--- src/rtl/mem_access.sv ---
// ============================================================================
//  Module   : mem_access
//  Purpose  : Memory-access pipeline stage. It issues one data-memory request
//             per load or store, aligns and extends load data, aborts on ack
//             timeout, and returns every result as a one-cycle pulse.
//  Options  : MEM_ACCESS_ALIGN_CHECK_EN enables misaligned half/word faults.
//  Revision : 1.0 - initial release
// ============================================================================
`default_nettype none

module mem_access #(
    parameter int ACK_TIMEOUT = 16
) (
    input  logic        clk,
    input  logic        rst,
    input  logic        in_valid,
    output logic        in_ready,
    input  logic [31:0] alu_result,
    input  logic [31:0] store_data,
    input  logic        mem_read,
    input  logic        mem_write,
    input  logic [1:0]  size,
    input  logic        sign_ext,
    output logic        dmem_req,
    output logic        dmem_we,
    output logic [31:0] dmem_addr,
    output logic [31:0] dmem_wdata,
    output logic [3:0]  dmem_be,
    input  logic [31:0] dmem_rdata,
    input  logic        dmem_ack,
    output logic        out_valid,
    output logic [31:0] out_data,
    output logic        misaligned,
    output logic        bus_error
);

    typedef enum logic [1:0] {
        IDLE   = 2'd0,
        ACCESS = 2'd1,
        RESP   = 2'd2
    } state_t;

    localparam logic [7:0] c_timeout_last = 8'(ACK_TIMEOUT - 1);

    state_t      r_state;
    logic [7:0]  r_timer;
    logic [31:0] r_alu;
    logic [1:0]  r_addr_lo;
    logic [1:0]  r_size;
    logic        r_sign_ext;
    logic        r_is_load;

    logic        w_accept;
    logic        w_is_mem;
    logic        w_align_fault;
    logic [3:0]  w_be;
    logic [31:0] w_wdata;
    logic [31:0] w_shifted;
    logic [31:0] w_load;

    assign w_accept = in_valid & in_ready;
    assign w_is_mem = mem_read | mem_write;

    // Lane placement for the outgoing request, computed from the live inputs.
    always_comb begin
        w_be    = 4'b0000;
        w_wdata = 32'd0;
        case (size)
            2'b00: begin
                w_be    = 4'b0001 << alu_result[1:0];
                w_wdata = {4{store_data[7:0]}};
            end
            2'b01: begin
                w_be    = alu_result[1] ? 4'b1100 : 4'b0011;
                w_wdata = {2{store_data[15:0]}};
            end
            default: begin
                w_be    = 4'b1111;
                w_wdata = store_data;
            end
        endcase
    end

`ifdef MEM_ACCESS_ALIGN_CHECK_EN
    logic w_misalign;

    always_comb begin
        w_misalign = 1'b0;
        case (size)
            2'b00:   w_misalign = 1'b0;
            2'b01:   w_misalign = alu_result[0];
            default: w_misalign = |alu_result[1:0];
        endcase
    end

    assign w_align_fault = w_is_mem & w_misalign;
`else
    assign w_align_fault = 1'b0;
`endif

    // Load lane extraction uses the address/size captured at accept time.
    assign w_shifted = dmem_rdata >> {r_addr_lo, 3'b000};

    always_comb begin
        w_load = dmem_rdata;
        case (r_size)
            2'b00:   w_load = {{24{r_sign_ext & w_shifted[7]}}, w_shifted[7:0]};
            2'b01:   w_load = r_addr_lo[1]
                              ? {{16{r_sign_ext & dmem_rdata[31]}}, dmem_rdata[31:16]}
                              : {{16{r_sign_ext & dmem_rdata[15]}}, dmem_rdata[15:0]};
            default: w_load = dmem_rdata;
        endcase
    end

    always_ff @(posedge clk or negedge rst) begin
        if (!rst) begin
            r_state    <= IDLE;
            r_timer    <= 8'd0;
            r_alu      <= 32'd0;
            r_addr_lo  <= 2'b00;
            r_size     <= 2'b00;
            r_sign_ext <= 1'b0;
            r_is_load  <= 1'b0;
            in_ready   <= 1'b0;
            dmem_req   <= 1'b0;
            dmem_we    <= 1'b0;
            dmem_addr  <= 32'd0;
            dmem_wdata <= 32'd0;
            dmem_be    <= 4'b0000;
            out_valid  <= 1'b0;
            out_data   <= 32'd0;
            misaligned <= 1'b0;
            bus_error  <= 1'b0;
        end else begin
            case (r_state)
                IDLE: begin
                    in_ready <= 1'b1;
                    if (w_accept) begin
                        in_ready   <= 1'b0;
                        r_alu      <= alu_result;
                        r_addr_lo  <= alu_result[1:0];
                        r_size     <= size;
                        r_sign_ext <= sign_ext;
                        r_is_load  <= mem_read & ~mem_write;
                        if (!w_is_mem) begin
                            r_state   <= RESP;
                            out_valid <= 1'b1;
                            out_data  <= alu_result;
                        end else if (w_align_fault) begin
                            r_state    <= RESP;
                            out_valid  <= 1'b1;
                            out_data   <= 32'd0;
                            misaligned <= 1'b1;
                        end else begin
                            r_state    <= ACCESS;
                            r_timer    <= 8'd0;
                            dmem_req   <= 1'b1;
                            dmem_we    <= mem_write;
                            dmem_addr  <= {alu_result[31:2], 2'b00};
                            dmem_be    <= w_be;
                            dmem_wdata <= w_wdata;
                        end
                    end
                end

                ACCESS: begin
                    if (dmem_ack) begin
                        r_state   <= RESP;
                        dmem_req  <= 1'b0;
                        dmem_we   <= 1'b0;
                        out_valid <= 1'b1;
                        out_data  <= r_is_load ? w_load : r_alu;
                    end else if (r_timer == c_timeout_last) begin
                        // Slave never answered: abandon the request and report it.
                        r_state   <= RESP;
                        dmem_req  <= 1'b0;
                        dmem_we   <= 1'b0;
                        out_valid <= 1'b1;
                        out_data  <= 32'd0;
                        bus_error <= 1'b1;
                    end else begin
                        r_timer <= r_timer + 8'd1;
                    end
                end

                RESP: begin
                    r_state    <= IDLE;
                    in_ready   <= 1'b1;
                    out_valid  <= 1'b0;
                    misaligned <= 1'b0;
                    bus_error  <= 1'b0;
                end

                default: begin
                    r_state  <= IDLE;
                    in_ready <= 1'b0;
                end
            endcase
        end
    end

endmodule

`default_nettype wire

--- config.mk ---
export PLATFORM = ihp-sg13g2
export DESIGN_NAME = mem_access
export DESIGN_NICKNAME = d
export VERILOG_FILES = /design/src/rtl/mem_access.sv
export SDC_FILE = /design/constraint.sdc
export NUM_CORES = 1
export LEC_CHECK = 0
export BUFFER_PORTS_ARGS = -buffer_cell sg13g2_buf_2
export CORE_MARGIN = 30
export CORE_UTILIZATION = 40
export CTS_CLUSTER_DIAMETER = 80
export DETAILED_ROUTE_END_ITERATION = 16
export PLACE_DENSITY = 0.71
export SKIP_LAST_GASP = 1
export SYNTH_ARGS = -nofsm -noshare
export SYNTH_HDL_FRONTEND = slang
export SYNTH_SLANG_ARGS = --single-unit
--- constraint.sdc ---
create_clock -name clk -period 1.29 [get_ports clk]
set_input_delay 0.0645 -clock clk [delete_from_list [all_inputs] [get_ports clk]]
set_output_delay 0.0645 -clock clk [all_outputs]
set_load 0.01 [all_outputs]
--- ihp-sg13g2_excerpts/config.mk ---
# From ihp-sg13g2/config.mk (excerpt)
# A value set with ?= is a default, which the design's own settings replace.
export DONT_USE_CELLS += \
sg13g2_lgcp_1 \
sg13g2_sighold \
sg13g2_slgcp_1 \
sg13g2_dfrbp_2
export IO_PLACER_V ?= Metal2
export IO_PLACER_H ?= Metal3
export MIN_ROUTING_LAYER    ?= Metal2
export MAX_ROUTING_LAYER    ?= Metal5
--- ihp-sg13g2_excerpts/tech.lef ---
# From ihp-sg13g2/lef/sg13g2_tech.lef (excerpt)
LAYER Metal2
  TYPE ROUTING ;
  DIRECTION VERTICAL ;
  PITCH 0.48 ;
  WIDTH 0.20 ;
END Metal2
LAYER Metal3
  TYPE ROUTING ;
  DIRECTION HORIZONTAL ;
  PITCH 0.42 ;
  WIDTH 0.20 ;
END Metal3
LAYER Metal4
  TYPE ROUTING ;
  DIRECTION VERTICAL ;
  PITCH 0.48 ;
  WIDTH 0.20 ;
END Metal4
LAYER Metal5
  TYPE ROUTING ;
  DIRECTION HORIZONTAL ;
  PITCH 0.42 ;
  WIDTH 0.20 ;
END Metal5
# From ihp-sg13g2/lef/sg13g2_stdcell.lef (excerpt)
SITE CoreSite
  CLASS CORE ;
  SIZE 0.48 BY 3.78 ;
END CoreSite
--- ihp-sg13g2_excerpts/setRC.tcl ---
# From ihp-sg13g2/setRC.tcl (excerpt)
# Resistance in kohm and capacitance in pF, per um of wire. Final timing uses extracted values instead.
set_layer_rc -layer Metal2 -resistance 2.53519E-03 -capacitance 1.69121E-04
set_layer_rc -layer Metal3 -resistance 1.54329E-03 -capacitance 1.82832E-04
set_layer_rc -layer Metal4 -resistance 6.31424E-04 -capacitance 1.66454E-04
set_layer_rc -layer Metal5 -resistance 6.84051E-04 -capacitance 8.57431E-05
set_wire_rc -signal -resistance 2.07259E-03 -capacitance 1.73072E-04
set_wire_rc -clock -resistance 2.48603E-03 -capacitance 1.44812E-04
--- ihp-sg13g2_excerpts/cells.lib ---
/* An excerpt, not the whole library; the values are those that the flow read. Cells: for some kinds
   of gate, the type with the most instances after synthesis of the first run. It also covers part
   of the worst setup path after synthesis of the first run. Some of that path's arcs have their
   delay table, with only the index points near the path's slews and loads. Of an arc's conditions,
   only those that set its delay on the path are kept. Everything else is left out. */
/* ihp-sg13g2/lib/sg13g2_stdcell_typ_1p20V_25C.lib */
library (sg13g2_stdcell_typ_1p20V_25C) {
  delay_model : table_lookup;
  capacitive_load_unit (1,pf);
  leakage_power_unit : "1pW";
  time_unit : "1ns";
  voltage_unit : "1V";
  nom_temperature : 25;
  nom_voltage : 1.2;
  operating_conditions (sg13g2_stdcell_typ_1p20V_25C) {
    process : 1;
    temperature : 25;
    voltage : 1.2;
  }
  lu_table_template (TIMING_DELAY_7x7ds1) {
    variable_1 : input_net_transition;
    variable_2 : total_output_net_capacitance;
  }
  cell (sg13g2_a21oi_1) {
    area : 9.072;
    cell_leakage_power : 114.477;
    pin (Y) {
      direction : "output";
      function : "!((A1*A2)+B1)";
      max_capacitance : 0.3;
    }
    pin (A1) {
      direction : "input";
      capacitance : 0.00301392;
      rise_capacitance : 0.00298592;
      fall_capacitance : 0.00304192;
    }
    pin (A2) {
      direction : "input";
      capacitance : 0.00304949;
      rise_capacitance : 0.00309582;
      fall_capacitance : 0.00300316;
    }
    pin (B1) {
      direction : "input";
      capacitance : 0.00287829;
      rise_capacitance : 0.0029488;
      fall_capacitance : 0.00280779;
    }
  }
  cell (sg13g2_buf_8) {
    area : 23.5872;
    pin (X) {
      direction : "output";
      function : "A";
      max_capacitance : 2.4;
      timing () {
        related_pin : "A";
        timing_sense : positive_unate;
        timing_type : combinational;
        cell_fall (TIMING_DELAY_7x7ds1) {
          index_1 ("0.0186, 0.0966, 0.174");
          index_2 ("0.001, 0.1872");
          values ( \
            "0.0630408, 0.128584", \
            "0.100198, 0.166951", \
            "0.124937, 0.193854" \
          );
        }
      }
    }
    pin (A) {
      direction : "input";
      capacitance : 0.00856578;
      rise_capacitance : 0.00870885;
      fall_capacitance : 0.00842272;
    }
  }
  cell (sg13g2_dfrbpq_1) {
    area : 48.9888;
    cell_leakage_power : 510.516;
    pin (Q) {
      direction : "output";
      function : "IQ";
      max_capacitance : 0.3;
      timing () {
        related_pin : "CLK";
        timing_sense : non_unate;
        timing_type : rising_edge;
        cell_rise (TIMING_DELAY_7x7ds1) {
          index_1 ("0.0186, 0.0966");
          index_2 ("0.001, 0.0234");
          values ( \
            "0.156312, 0.221556", \
            "0.193883, 0.259702" \
          );
        }
      }
    }
    pin (CLK) {
      direction : "input";
      capacitance : 0.00276968;
      rise_capacitance : 0.00296935;
      fall_capacitance : 0.00253673;
    }
    pin (D) {
      direction : "input";
      capacitance : 0.00141962;
      rise_capacitance : 0.00140953;
      fall_capacitance : 0.00142972;
    }
    pin (RESET_B) {
      direction : "input";
      capacitance : 0.00508666;
      rise_capacitance : 0.00509659;
      fall_capacitance : 0.00507838;
    }
    ff (IQ,IQN) {
      clear : "RESET_B'";
      clocked_on : "CLK";
      next_state : "D";
    }
  }
  cell (sg13g2_mux2_1) {
    area : 18.144;
    cell_leakage_power : 246.339;
    pin (X) {
      direction : "output";
      function : "(!S*A0)+(S*A1)";
      max_capacitance : 0.3;
      timing () {
        related_pin : "S";
        timing_sense : negative_unate;
        timing_type : combinational;
        when : "(A0 * !A1)";
        cell_rise (TIMING_DELAY_7x7ds1) {
          index_1 ("0.0186, 0.0966");
          index_2 ("0.001, 0.0234");
          values ( \
            "0.115562, 0.184804", \
            "0.148863, 0.218209" \
          );
        }
      }
    }
    pin (A0) {
      direction : "input";
      capacitance : 0.00278055;
      rise_capacitance : 0.00282301;
      fall_capacitance : 0.00273808;
    }
    pin (A1) {
      direction : "input";
      capacitance : 0.00288461;
      rise_capacitance : 0.0029269;
      fall_capacitance : 0.00284232;
    }
    pin (S) {
      direction : "input";
      capacitance : 0.00505031;
      rise_capacitance : 0.00509659;
      fall_capacitance : 0.00500403;
    }
  }
  cell (sg13g2_nand2_1) {
    area : 7.2576;
    cell_leakage_power : 81.2456;
    pin (Y) {
      direction : "output";
      function : "!(A*B)";
      max_capacitance : 0.3;
      timing () {
        related_pin : "A";
        timing_sense : negative_unate;
        timing_type : combinational;
        cell_fall (TIMING_DELAY_7x7ds1) {
          index_1 ("0.0966, 0.174");
          index_2 ("0.001, 0.0234");
          values ( \
            "0.0529312, 0.165599", \
            "0.0657727, 0.201198" \
          );
        }
      }
    }
    pin (A) {
      direction : "input";
      capacitance : 0.00288593;
      rise_capacitance : 0.00292764;
      fall_capacitance : 0.00284422;
    }
    pin (B) {
      direction : "input";
      capacitance : 0.00297812;
      rise_capacitance : 0.00309603;
      fall_capacitance : 0.0028602;
    }
  }
  cell (sg13g2_o21ai_1) {
    area : 9.072;
    cell_leakage_power : 126.64;
    pin (Y) {
      direction : "output";
      function : "!((A1+A2)*B1)";
      max_capacitance : 0.3;
    }
    pin (A1) {
      direction : "input";
      capacitance : 0.00337155;
      rise_capacitance : 0.00346418;
      fall_capacitance : 0.00327892;
    }
    pin (A2) {
      direction : "input";
      capacitance : 0.0033406;
      rise_capacitance : 0.00352754;
      fall_capacitance : 0.00315366;
    }
    pin (B1) {
      direction : "input";
      capacitance : 0.00320963;
      rise_capacitance : 0.00329962;
      fall_capacitance : 0.00311964;
    }
  }
}
# --- After elaboration in Yosys (flattened, before gate mapping) ---
# Cells that the tools add are included.
# Widths: inputs -> output; s select.
op_classes:
  mux: 38
  bitwise_logic: 7
  reduce_logical: 14
  n_eq_ne: 12
  shifts: 2
  addsub: 1
ops:
  columns: ["op", "n"]
  rows:
  - ["$mux 32", 6]
  - ["$pmux 32 s2", 3]
  - ["$mux 8", 4]
  - ["$shr 32x5->8", 1]
  - ["$pmux 8 s2", 1]
  - ["$mux 1", 12]
  - ["$ne 2x2->1 const B", 6]
  - ["$reduce_and 4->1", 3]
  - ["$add 8x1->8 const B", 1]
  - ["$eq 8x4->1 const B", 1]
  - ["$mux 2", 4]
  - ["$pmux 4 s2", 1]
  - ["$eq 2x1->1 const B", 3]
  - ["$logic_not 2->1", 3]
  - ["$pmux 1 s2", 3]
  - ["$pmux 1 s3", 2]
  - ["$reduce_and 3->1", 2]
  - ["$and 1x1->1", 5]
  - ["$reduce_and 5->1", 1]
  - ["$mux 4", 1]
  - ["$pmux 2 s2", 1]
  - ["$reduce_and 2->1", 2]
  - ["$reduce_bool 2->1", 2]
  - ["$shl 1x2->4 const A", 1]
  - ["5 further kinds", 5]
totals:
  output_inout_bits: 106
  reg_bits: 151
  elab_cells: 90

# --- Depth between registers and ports, before layout ---
# Gate-level depths: netlist of the first run.
depth:
  ltp_word: 6
  mapped_depth: 9
  mapped_depth_nobuf: 5

# --- Worst setup path after synthesis of the first run ---
# Ideal clock, no wire load.
synth_path:
  path_type: "reg-to-reg"
  start: "register in_ready"
  end: "register dmem_addr[26]"
  arrival_time_ns: 0.933
  slack_ns: 0.239
  required_ns: 1.172
  setup_ns: 0.118
  stages_incl_launch_ff: 8
  path_cell_list: "dfrbpq_1 > nand2_1 > nor3_2 > nand2_1 > buf_2 > buf_8 > buf_8 > mux2_1"
synth_between:
  elab_chain_cells: 2
synth_rtl:
  columns: ["element", "line_no", "rtl"]
  rows:
  - ["start, declared", "17", "output logic in_ready,"]
  - ["start signal, assigned", "124", "in_ready <= 1'b0;"]
  - ["start signal, assigned", "137", "in_ready <= 1'b1;"]
  - ["start signal, assigned", "139", "in_ready <= 1'b0;"]
  - ["$and 1x1->1", "61", "assign w_accept = in_valid & in_ready;"]
  - ["$reduce_and 3->1 (no line)", null, null]
  - ["end signal, assigned", "159", "dmem_addr <= {alu_result[31:2], 2'b00};"]
  - ["end, declared", "26", "output logic [31:0] dmem_addr,"]
# No other way between the ends.
# A chain may end at the register's enable or synchronous reset.

# --- Final worst setup path of the first run ---
layout_path:
  start: "register r_timer[4]"
  end: "register out_data[29]"
layout_between:
  elab_chain_cells: 3
layout_rtl:
  columns: ["element", "line_no", "rtl"]
  rows:
  - ["start, declared", "46", "logic [7:0] r_timer;"]
  - ["start signal, assigned", "182", "r_timer <= r_timer + 8'd1;"]
  - ["$eq 8x4->1", "173", "end else if (r_timer == c_timeout_last) begin"]
  - ["$ne 3x3->1 (no line)", null, null]
  - ["$reduce_and 4->1 (no line)", null, null]
  - ["end signal, assigned", "148", "out_data <= alu_result;"]
  - ["end signal, assigned", "172", "out_data <= r_is_load ? w_load : r_alu;"]
  - ["end, declared", "32", "output logic [31:0] out_data,"]
# No other way between the ends.

# --- Cells and area after synthesis of the first run, for the excerpt's cell types ---
synth_cells_by_type:
  columns: ["cell", "n", "total_area_um2"]
  rows:
  - ["dfrbpq_1", 149, 7299.3]
  - ["o21ai_1", 92, 834.6]
  - ["a21oi_1", 79, 716.7]
  - ["nand2_1", 79, 573.4]
  - ["mux2_1", 71, 1288.2]
  - ["buf_8", 8, 188.7]
  - ["types not in the excerpt (27)", 262, 2571.5]
  - ["total", 740, 13472.4]

# --- Slew, load and delay along the worst setup path after synthesis of the first run ---
# Ideal clock, no wire load.
synth_launch:
  path_type: "reg-to-reg"
  launch_clk_at_ns: 0.0000
synth_arcs:
  columns: ["cell", "arc", "edges", "in_slew_ns", "load_cap_pF", "arc_delay_ns", "t_out_ns"]
  rows:
  - ["dfrbpq_1", "CLK to Q", "rise to rise", 0.0000, 0.0224, 0.2096, 0.2096]
  - ["nand2_1", "B to Y", "rise to fall", 0.0994, 0.0110, 0.1077, 0.3174]
  - ["nor3_2", "C to Y", "fall to rise", 0.0803, 0.0188, 0.1471, 0.4644]
  - ["nand2_1", "A to Y", "rise to fall", 0.1580, 0.0026, 0.0723, 0.5368]
  - ["buf_2", "A to X", "fall to fall", 0.0523, 0.0191, 0.1012, 0.6380]
  - ["buf_8", "A to X", "fall to fall", 0.0427, 0.0420, 0.0890, 0.7270]
  - ["buf_8", "A to X", "fall to fall", 0.0319, 0.0415, 0.0836, 0.8106]
  - ["mux2_1", "S to X", "fall to rise", 0.0314, 0.0014, 0.1223, 0.9329]
synth_path_end:
  arrival_time_ns: 0.9329
  required_ns: 1.1718
  slack_ns: 0.2389

==> results.env, run 1 <==
SYNTHESIS.AREA_UM2=13500
TIMING.CRITICAL_PATH.FANOUT_MAX=8
SYNTH.TOP_CELL.AREA_SHARE_PCT=54.2
DPL.HPWL_MM=29.2
DR_TOTAL_VIAS=7120
RESULT_OF_THE_RUN='finished, violations left'
TAP-CELL-COUNT=0
WORSTPATHREQUIRED_NS=1.54
DR_WL_METAL3_MM=17.0
HOLD_PATH_DEPTH=4
PLACEMENTROWS=48
SLEW_AT_THE_PIN_WITH_THE_WORST_MAX_SLEW_SLACK_NS=0.275
DR.PASS1.ITERS=4
METAL2_ROUTED_LENGTH_MM=20.2
SYNTH_CELL_TYPES=33
CPLARGESTDELAYFAMILY='simple AND/OR/NAND/NOR gates'
POSTSYNTHCELLCOUNT=740
ROUTED-WL-METAL4_MM=1.82
NUMBER_OF_CLOCK_SINKS=149
PATH_CELLS='or4_1 > nor3_1 > nor3_2 > buf_2 > buf_4 > a22oi_1 > nand2b_1'
SETUP.WORST_PATH.START_CLASS='flip-flop'
WORST_PATH_MAX_DELAY_CELL='sg13g2_or4_1'
TRITONCTS='built'
HOLDPATHEND='out_data[26]$_DFFE_PN0P_'
WORSTSKEWPAIRLATENCY_NS=0.39
TIMING.FINAL.CRIT_SHARE_PCT=97.6
VDD.IR_DROP.WORST_mV=19.0
FF2FF_SETUP_SLACK_NS=0.03
HOLD_VIOL_FINAL=0
ROUTED_WIRE_LENGTH_PER_INSTANCE_UM=33.8
HP-CLASS='in2reg'
GRT_FIRST_PASS_WIRELENGTH_MM=55.6
FINAL_LAYOUT_SIZE_SUFFIX_GT1_SHARE_PCT=25.4
ENDPOINT_OF_THE_WORST_REGISTER_TO_REGISTER_PATH='out_data[29]$_DFFE_PN0P_'
CTS.HTREE.LEVELS=5
WORSTSETUPENDPOINTTYPE='flip-flop'
SYNTH_TOP_AREA_CELLS='sg13g2_dfrbpq_1 (54%), sg13g2_mux2_1 (9.6%), sg13g2_o21ai_1 (6.2%)'
ANTENNA_FOUND_INITIAL=0
WORST_SLACK_NS=0.0307
PIN_COUNT_OF_THE_BIGGEST_NET_ENTERING_GLOBAL_ROUTING=17
SETUP_VIOL=0
MAX-SLEW-MARGIN-REL_PCT=89.0
POST-SYNTH-TOP-COUNT-CELL='sg13g2_dfrbpq_1'
NUMCTSBUFFERS=49
DIE_H_UM=244
POWER.STATIC_LEAKAGE_nW=1070
FIRST_GLOBAL_VIAS=7255
PWR_DENSITY_CELL_nW_PER_UM2=1150
GP_CONGESTION=0.598
PRE_CTS_SLACK_NS=0.0416
POST-SYNTH-TOP-AREA-CELL='sg13g2_dfrbpq_1'
INITIAL_UTILIZATION_PCT=40.6
CRIT_PATH_MAX_INCR_DELAY_NS=0.24
DRT_ITER0_MARKERS=450
NUM_ANTENNA_CELLS=0
FIN_SKEW_NS=0.0272
SYNTH.TOP_CELLS.BY_COUNT='sg13g2_dfrbpq_1 (149), sg13g2_o21ai_1 (92), sg13g2_a21oi_1 (79), sg13g2_nand2_1 (79), sg13g2_mux2_1 (71)'
CP.ARRIVAL_NS=1.51
PLACE.PORT_BUFFERS=207
TIMING.MAX_CAP.VIOLATIONS=0
MAX_FREQ_MHz=794
CTS_POST_SETUP_BUFFERS_INSERTED=0
GRT_SETUP_UNREPAIRED='true'
DRC_ERRORS=0
WIRELENGTH_MM=39.0
VIOLATIONS='fanout limit'
CTS-ROOT-BUF='sg13g2_buf_8'
GROUTE.USAGE.OVERALL_PCT=8.53
DETAIL_ROUTE.VIAS_PER_CELL=6.17
TOTAL_POWER_W=0.0215
CRIT-REG2REG-LAUNCH='r_timer[4]$_DFFE_PN0P_'
SLEW_VIOL_FINAL=0
IOS=211
PERIOD_NEEDED_NS=1.26
SYNTH-SEQ-CELLS=149
CLOCK_PATH_BUFFERS=3
SYNTH.YOSYS.WARNINGS=1
ROUTE.ANTENNA.REMAINING_NETS=0
SYNTH_SEQUENTIAL_AREA_RATIO_PCT=54.2
NUMNETS_FINAL=1250
CRIT_TYPE='reg2reg'
HOLD_PATH.STARTPOINT='dmem_rdata[26]'
FILLCELLCOUNT=1707
MOST_USED_FLIP_FLOP_CELL_AFTER_SYNTHESIS='sg13g2_dfrbpq_1'
DRV_FANOUT=1
CTS.REPORTEDPATHS.CLKPINSLEW_NS=0.03
PLACEABLECOREAREA_UM2=33200
TOTAL_GLOBAL_ROUTING_OVERFLOW=0
DIE_X_UM=244
AVERAGE_INSTANCE_AREA_AFTER_SYNTHESIS_UM2=18.2
FIN_HOLD_WS_NS=0.0146
AREA.GROWTH.SYNTH_TO_FINAL_PCT=38.9
WORST-PATH-BUF-INV=2
R2R_CELLS=7
FLOORPLAN.DIE_AREA_UM2=59300
-- cell type report --
cell class | count | area (um^2) | share of cell area, %
multi-input combinational | 496 | 5290 | 28.3
clock buffer | 49 | 1500 | 8.04
inverter | 35 | 191 | 1.02
clock inverter | 11 | 59.9 | 0.320
sequential | 149 | 7300 | 39.0
timing repair buffer | 411 | 4350 | 23.2
tie | 3 | 21.8 | 0.116
-- repair_timing --
item	in CTS	in global routing
setup endpoints to repair	0	6
gates resized for setup	0	5
endpoints found under the hold margin	130	0
hold buffers	91	0
-- power breakdown --
part	internal (W)	switching [W]	total, W
logic	0.00294	0.00312	0.00606
clock network	0.00370	0.00166	0.00536
registers	0.00921	0.000831	0.0100
-- flip-flops by register name (all words and copies together), names as in the netlist, 2 cells and up --
name and count:
dmem_addr 30, dmem_be 4, dmem_wdata 32, out_data 32
r_alu 32, r_size 2, r_state 2, r_timer 8
-- worst max path at each step --
stage                           start                   endpoint  slack [ns]  cells past startpoint
3_3_place_gp     r_alu[1]$_DFFE_PN0P_    out_data[5]$_DFFE_PN0P_        0.09                      6
5_1_grt          r_alu[1]$_DFFE_PN0P_    out_data[5]$_DFFE_PN0P_       -0.02                      6
3_5_place_dp     r_alu[1]$_DFFE_PN0P_    out_data[5]$_DFFE_PN0P_        0.04                      6
6_report       r_timer[4]$_DFFE_PN0P_   out_data[29]$_DFFE_PN0P_        0.03                      7
4_1_cts          r_alu[1]$_DFFE_PN0P_    out_data[5]$_DFFE_PN0P_        0.01                      6
2_1_floorplan    in_ready$_DFFE_PN0N_  dmem_addr[26]$_DFFE_PN0P_        0.24                      7
-- cells in the final DEF, fill, tap and decap left out, types with 3 or more instances in the layout --
master,instances
sg13g2_dlygate4sd3_1,91
sg13g2_buf_2,224
sg13g2_a221oi_1,9
sg13g2_nor3_1,6
sg13g2_o21ai_1,92
sg13g2_nand2b_1,32
sg13g2_xnor2_1,4
sg13g2_and2_1,4
sg13g2_nor2_1,13
sg13g2_nand3b_1,5
sg13g2_dfrbpq_1,149
sg13g2_buf_1,84
sg13g2_a22oi_1,36
sg13g2_inv_1,46
sg13g2_buf_8,38
sg13g2_nor2b_1,21
sg13g2_nand4_1,5
sg13g2_tielo,3
sg13g2_a21o_1,12
sg13g2_buf_16,16
sg13g2_nand3_1,10
sg13g2_nand2_1,79
sg13g2_buf_4,7
sg13g2_a21oi_1,79
sg13g2_mux2_1,71
-- routing by layer --
layer	GRT usage (%)	part of all wire [%]
Metal5	0	0
Metal4	0.295	4.7
Metal3	13.3	44
Metal2	21.4	52
-- worst reg2reg max path, delay by kind of cell, from the launching register on --
kind                   cells  stage delay, ns
flip-flops                 1            0.21
AO/OA/AOI/OAI              1            0.11
AND/OR/NAND/NOR            4            0.59
buffers and inverters      2            0.24
-- metrics by stage --
step	setup TNS, ns	util, %	instances	instance area (um^2)
final	0	56.4	1154	18700
after global routing	-0.0240	56.4	1154	18700
after CTS	0	56.4	1154	18700
after detailed placement	0	47.2	1003	15700
after global placement	0	47.2	1003	15700
after floorplan	0	-	742	13500
-- logic make-up (layout without fill, tap and decap cells) --
logic type             after synthesis  after routing  share of synthesized area, %
flip-flops                         149            149                          54.2
AO/OA/AOI/OAI                      228            228                          16.5
AND/OR/NAND/NOR                    191            191                          12.4
buffers and inverters               94            506                          6.49
multiplexers                        72             72                          9.84
XOR/XNOR                             5              5                         0.539
other                                1              3                        0.0539
Power figures use the tool's default switching activity.
==> run 2, diff against run 1 <==
--- a/config.mk
+++ b/config.mk
@@ -7,10 +7,11 @@
 export LEC_CHECK = 0
 export BUFFER_PORTS_ARGS = -buffer_cell sg13g2_buf_2
 export CORE_MARGIN = 30
-export CORE_UTILIZATION = 40
+export CORE_UTILIZATION = 54
 export CTS_CLUSTER_DIAMETER = 80
 export DETAILED_ROUTE_END_ITERATION = 16
-export PLACE_DENSITY = 0.71
+export PLACE_DENSITY = 0.89
+export REMOVE_ABC_BUFFERS = 1
 export SKIP_LAST_GASP = 1
 export SYNTH_ARGS = -nofsm -noshare
 export SYNTH_HDL_FRONTEND = slang
==> results.env, run 2 (synthesized netlist as in run 1, its figures left out) <==
CP.ARRIVAL_NS=1.47
PATH_CELLS='nor2b_2 > and2_1 > buf_2 > buf_1 > o21ai_1 > a21oi_1 > nand2b_1'
NUMCTSBUFFERS=49
HOLD_VIOL_FINAL=0
AREA.GROWTH.SYNTH_TO_FINAL_PCT=39.5
GP_CONGESTION=0.614
GROUTE.USAGE.OVERALL_PCT=10.7
DR_TOTAL_VIAS=7464
IOS=211
NUMNETS_FINAL=1262
LEADING_CELL_TYPE_IN_THE_LAYOUT_FILL_AND_TAPS_EXCLUDED='sg13g2_buf_2'
PLACE.PORT_BUFFERS=207
WIRELENGTH_MM=39.7
TIMING.FINAL.CRIT_SHARE_PCT=94.2
CTS.HTREE.LEVELS=5
SLEW_AT_THE_PIN_WITH_THE_WORST_MAX_SLEW_SLACK_NS=0.276
WORSTPATHREQUIRED_NS=1.55
CTS.REPORTEDPATHS.CLKPINSLEW_NS=0.03
DETAIL_ROUTE.VIAS_PER_CELL=6.40
SLEW_VIOL_FINAL=0
POWER.STATIC_LEAKAGE_nW=546
DRV_FANOUT=1
WORST_SLACK_NS=0.0751
HP-CLASS='in2reg'
CLOCK_PATH_BUFFERS=3
NUMBER_OF_CLOCK_SINKS=149
WORST_PATH_MAX_DELAY_CELL='sg13g2_dfrbpq_2'
METAL2_ROUTED_LENGTH_MM=19.5
DRT_ITER0_MARKERS=547
PLACEABLECOREAREA_UM2=24400
SETUP_VIOL=0
WORSTSKEWPAIRLATENCY_NS=0.38
PWR_DENSITY_CELL_nW_PER_UM2=1150
DR.PASS1.ITERS=5
TOTAL_GLOBAL_ROUTING_OVERFLOW=0
GRT_SETUP_UNREPAIRED='true'
PERIOD_NEEDED_NS=1.21
TAP-CELL-COUNT=0
FINAL_LAYOUT_SIZE_SUFFIX_GT1_SHARE_PCT=24.9
CPLARGESTDELAYFAMILY='simple AND/OR/NAND/NOR gates'
MAX_FREQ_MHz=823
FIN_HOLD_WS_NS=0.0430
WORST-PATH-BUF-INV=2
FIN_SKEW_NS=0.0179
PRE_CTS_SLACK_NS=0.0513
CRIT_TYPE='reg2reg'
NUM_ANTENNA_CELLS=0
ROUTED_WIRE_LENGTH_PER_INSTANCE_UM=34.1
TIMING.CRITICAL_PATH.FANOUT_MAX=8
DIE_H_UM=218
ROUTE.ANTENNA.REMAINING_NETS=0
SETUP.WORST_PATH.START_CLASS='flip-flop'
VDD.IR_DROP.WORST_mV=18.4
PIN_COUNT_OF_THE_BIGGEST_NET_ENTERING_GLOBAL_ROUTING=17
ROUTED-WL-METAL4_MM=2.58
TRITONCTS='built'
DPL.HPWL_MM=27.4
WORSTSETUPENDPOINTTYPE='flip-flop'
FIRST_GLOBAL_VIAS=7435
CRIT_PATH_MAX_INCR_DELAY_NS=0.22
LAYOUT_COMMON_CELLS='sg13g2_buf_2 (226), sg13g2_dfrbpq_1 (148), sg13g2_dlygate4sd3_1 (98)'
PLACEMENTROWS=41
FLOORPLAN.DIE_AREA_UM2=47500
MAX-SLEW-MARGIN-REL_PCT=89.0
INITIAL_UTILIZATION_PCT=55.2
GRT_FIRST_PASS_WIRELENGTH_MM=57.1
DIE_X_UM=218
DR_WL_METAL3_MM=17.6
BIGGESTREGSBYFLOPS='dmem_wdata x32, out_data x32, r_alu x32'
DRC_ERRORS=0
CTS-ROOT-BUF='sg13g2_buf_8'
TIMING.MAX_CAP.VIOLATIONS=0
RESULT_OF_THE_RUN='finished, violations left'
ANTENNA_FOUND_INITIAL=0
VIOLATIONS='fanout limit'
## run 2: cell count changes in the layout (fill, tap and decap cells not counted), sizes merged
| cell | previous run | this run |
|---|---|---|
| buf | 369 | 374 |
| dlygate4sd3 | 91 | 98 |
## run 2: cell type report
type / instances / area, um^2
multi-input combinational: 496 / 5310
sequential: 149 / 7300
fill: 881 / 5600
inverter: 35 / 191
tie: 3 / 21.8
timing repair buffer: 423 / 4410
clock inverter: 11 / 59.9
clock buffer: 49 / 1500
## run 2: worst reg2reg max path: stages (launching register included)
cell and delay (ns):
sg13g2_dfrbpq_2 0.22, sg13g2_nor2b_2 0.13, sg13g2_and2_1 0.13, sg13g2_buf_2 0.14, sg13g2_buf_1 0.19, sg13g2_o21ai_1 0.09
sg13g2_a21oi_1 0.11, sg13g2_nand2b_1 0.09
## run 2: through the flow
stage	total power (W)	area [um^2]	setup TNS [ns]	utilization (%)	std cells
3_5_place_dp	0.0157	15600	0	63.9	1006
3_3_place_gp	0.0155	15600	0	63.9	1006
5_1_grt	0.0225	18800	-0.0103	77.0	1166
6_report	0.0216	18800	0	77.0	1166
4_1_cts	0.0213	18700	0	76.6	1160
2_1_floorplan	0.0131	12800	-158.55	-	683
## run 2: timing repair
item,4_1_cts,5_1_grt
setup endpoints to repair,0,41
setup buffers,0,2
hold buffers,94,4
hold endpoints to repair,130,4
resized for setup,0,11
## run 2: layer usage
layer | up-vias | part of all wire (%) | track usage (%)
Metal1 | 3563 | - | -
Metal2 | 3509 | 49 | 26.1
Metal3 | 386 | 44 | 17.2
Metal4 | 6 | 6.5 | 0.510
Metal5 | - | 0.048 | 0
## run 2: worst paths after layout
path | start | end | slack, ns | cells after the start
setup / recovery | r_state[0]$_DFFE_PN0P_ | out_data[31]$_DFFE_PN0P_ | 0.08 | 7
hold / removal | dmem_ack | r_state[0]$_DFFE_PN0P_ | 0.04 | 4
setup reg to reg | r_state[0]$_DFFE_PN0P_ | out_data[31]$_DFFE_PN0P_ | 0.08 | 7
hold reg to reg | dmem_be[0]$_DFFE_PN0P_ | dmem_be[0]$_DFFE_PN0P_ | 0.28 | 2
max in group asynchronous | rst | r_alu[4]$_DFFE_PN0P_ | 0.78 | 3
min in group asynchronous | rst | out_valid$_DFFE_PN0P_ | 0.05 | 2
## run 2: power breakdown
| part | total (W) | internal (W) | switching, W |
|---|---|---|---|
| Sequential | 0.0101 | 0.00921 | 0.000932 |
| Clock | 0.00533 | 0.00370 | 0.00163 |
| Combinational | 0.00608 | 0.00287 | 0.00321 |
| Total | 0.0216 | 0.0158 | 0.00578 |
==> run 3, diff against run 2 <==
--- a/config.mk
+++ b/config.mk
@@ -6,10 +6,12 @@
 export NUM_CORES = 1
 export LEC_CHECK = 0
 export BUFFER_PORTS_ARGS = -buffer_cell sg13g2_buf_2
+export CORE_ASPECT_RATIO = 0.8
 export CORE_MARGIN = 30
 export CORE_UTILIZATION = 54
 export CTS_CLUSTER_DIAMETER = 80
 export DETAILED_ROUTE_END_ITERATION = 16
+export MAX_ROUTING_LAYER = Metal4
 export PLACE_DENSITY = 0.89
 export REMOVE_ABC_BUFFERS = 1
 export SKIP_LAST_GASP = 1
==> results.env, run 3 (synthesized netlist as in run 1, its figures left out) <==
RESULT_OF_THE_RUN='finished, violations left'
VIOLATIONS='fanout limit'
SEQCELLAREA_UM2=7300
WIRELENGTH_MM=40.4
TRITONCTS='built'
DR.PASS1.ITERS=5
FINAL_LAYOUT_SIZE_SUFFIX_GT1_SHARE_PCT=25.3
FILLCELLCOUNT=903
WORST-PATH-BUF-INV=2
FIN_HOLD_WS_NS=0.0226
HOLD_PATH.STARTPOINT='dmem_rdata[27]'
GP_CONGESTION=0.737
CRIT_TYPE='reg2reg'
IOS=211
R2R_CELLS=7
PIN_COUNT_OF_THE_BIGGEST_NET_ENTERING_GLOBAL_ROUTING=17
CTS.REPORTEDPATHS.CLKPINSLEW_NS=0.03
TIMING.MAX_CAP.VIOLATIONS=0
PLACEABLECOREAREA_UM2=24600
CP.ARRIVAL_NS=1.50
PLACEMENTROWS=37
CLOCK_PATH_BUFFERS=3
WORSTPATHREQUIRED_NS=1.53
POST-ROUTE-UTIL_PCT=76.3
HP-CLASS='in2reg'
NUMBER_OF_CLOCK_SINKS=149
PRE_CTS_SLACK_NS=0.0275
WORST_SLACK_NS=0.0291
PATH_CELLS='or4_1 > nor3_2 > nor3_2 > buf_8 > buf_1 > a22oi_1 > o21ai_1'
WORST_PATH_MAX_DELAY_CELL='sg13g2_or4_1'
CTS.HTREE.LEVELS=5
SLEW_AT_THE_PIN_WITH_THE_WORST_MAX_SLEW_SLACK_NS=0.274
FINAL_CELL_AREA_UM2=18800
TAP-CELL-COUNT=0
GROUTE.USAGE.OVERALL_PCT=15.3
AREA.GROWTH.SYNTH_TO_FINAL_PCT=39.5
FIN_SKEW_NS=0.00939
NUMCTSBUFFERS=49
MULTI_INPUT_COMB_AREA_UM2=5310
DRC_ERRORS=0
CPLARGESTDELAYFAMILY='simple AND/OR/NAND/NOR gates'
NUMNETS_FINAL=1260
CRIT_TOP_CELL='sg13g2_nor3_2'
HOLD_VIOL_FINAL=0
GRT_FIRST_PASS_WIRELENGTH_MM=59.1
TIMING.FINAL.CRIT_SHARE_PCT=97.7
DIE_H_UM=201
POWER.STATIC_LEAKAGE_nW=559
DETAIL_ROUTE.VIAS_PER_CELL=6.54
TIMING.CRITICAL_PATH.FANOUT_MAX=8
ENDPOINT_OF_THE_WORST_REGISTER_TO_REGISTER_PATH='out_data[1]$_DFFE_PN0P_'
PERIOD_NEEDED_NS=1.26
FIRST_GLOBAL_VIAS=7632
SLEW_VIOL_FINAL=0
PWR_DENSITY_CELL_nW_PER_UM2=1150
ROUTED_WIRE_LENGTH_PER_INSTANCE_UM=34.7
MAX-SLEW-MARGIN-REL_PCT=89.1
WORSTSETUPENDPOINTTYPE='flip-flop'
NUM_ANTENNA_CELLS=0
INITIAL_UTILIZATION_PCT=54.7
LAYOUT_COMMON_CELLS='sg13g2_buf_2 (226), sg13g2_dfrbpq_1 (148), sg13g2_dlygate4sd3_1 (93)'
WORSTSKEWPAIRLATENCY_NS=0.37
DPL.HPWL_MM=28.1
PLACE.PORT_BUFFERS=207
CTS-ROOT-BUF='sg13g2_buf_8'
DRT_ITER0_MARKERS=646
ANTENNA_FOUND_INITIAL=0
HOLD_PATH_DEPTH=4
BIGGESTREGSBYFLOPS='dmem_wdata x32, out_data x32, r_alu x32'
PLACEMENT_CELL_AREA_UM2=15700
FF2FF_SETUP_SLACK_NS=0.03
SETUP_VIOL=0
HOLDPATHEND='out_data[27]$_DFFE_PN0P_'
SETUP.WORST_PATH.START_CLASS='flip-flop'
DRV_FANOUT=1
TOTAL_GLOBAL_ROUTING_OVERFLOW=0
GRT_SETUP_UNREPAIRED='true'
LEADING_CELL_TYPE_IN_THE_LAYOUT_FILL_AND_TAPS_EXCLUDED='sg13g2_buf_2'
ROUTE.ANTENNA.REMAINING_NETS=0
CRIT-REG2REG-LAUNCH='r_timer[4]$_DFFE_PN0P_'
DIE_X_UM=237
SETUP_TNS_NS=0
CRIT_PATH_MAX_INCR_DELAY_NS=0.25
MAX_FREQ_MHz=793
DR_TOTAL_VIAS=7618
VDD.IR_DROP.WORST_mV=33.2
FLOORPLAN.DIE_AREA_UM2=47600
## run 3: worst register-to-register path, stage by stage, from the launching register on
cell             delay, ns
sg13g2_dfrbpq_1       0.22
sg13g2_or4_1          0.25
sg13g2_nor3_2         0.12
sg13g2_nor3_2         0.06
sg13g2_buf_8          0.09
sg13g2_buf_1          0.17
sg13g2_a22oi_1        0.14
sg13g2_o21ai_1        0.08
## run 3: layout make-up
type | count | area share [%]
sequential | 149 | 38.8
multi-input combinational | 496 | 28.2
timing repair buffer | 421 | 23.5
clock buffer | 49 | 8.00
inverter | 35 | 1.01
clock inverter | 11 | 0.318
tie | 3 | 0.116
## run 3: worst max path at each step
| stage | from | cells after the start | slack, ns | end |
|---|---|---|---|---|
| floorplan | in_ready$_DFFE_PN0N_ | 4 | -1.72 | dmem_addr[10]$_DFFE_PN0P_ |
| global route | r_alu[1]$_DFFE_PN0P_ | 6 | -0.02 | out_data[5]$_DFFE_PN0P_ |
| finish | r_timer[4]$_DFFE_PN0P_ | 7 | 0.03 | out_data[1]$_DFFE_PN0P_ |
| CTS | r_timer[4]$_DFFE_PN0P_ | 7 | 0.003 | out_data[26]$_DFFE_PN0P_ |
| detailed placement | r_alu[1]$_DFFE_PN0P_ | 6 | 0.03 | out_data[3]$_DFFE_PN0P_ |
| global placement | r_alu[1]$_DFFE_PN0P_ | 6 | 0.08 | out_data[3]$_DFFE_PN0P_ |
## run 3: stage by stage
step,cells,total power [W]
detailed placement,1010,0.0158
CTS,1163,0.0214
finish,1164,0.0216
floorplan,683,0.0131
global route,1164,0.0225
global placement,1009,0.0156
## run 3: routing by layer
layer   vias to the layer above  GRT usage [%]  wire length [um]
Metal5                        -              -                 0
Metal4                        0           1.05              3150
Metal3                      457           16.6             17100
Metal2                     3617           27.9             20200
Metal1                     3544              -                 -
## run 3: power breakdown
group	internal (W)	switching (W)	total, W
Combinational	0.00286	0.00330	0.00616
Sequential	0.00921	0.000897	0.0101
Clock	0.00370	0.00166	0.00536
## run 3: timing repair
item | in CTS | in global routing
hold endpoints to repair | 134 | 0
resized for setup | 1 | 10
pin swaps | 0 | 2
hold buffers | 93 | 0
endpoints found under the setup margin | 1 | 34
setup buffers | 0 | 1
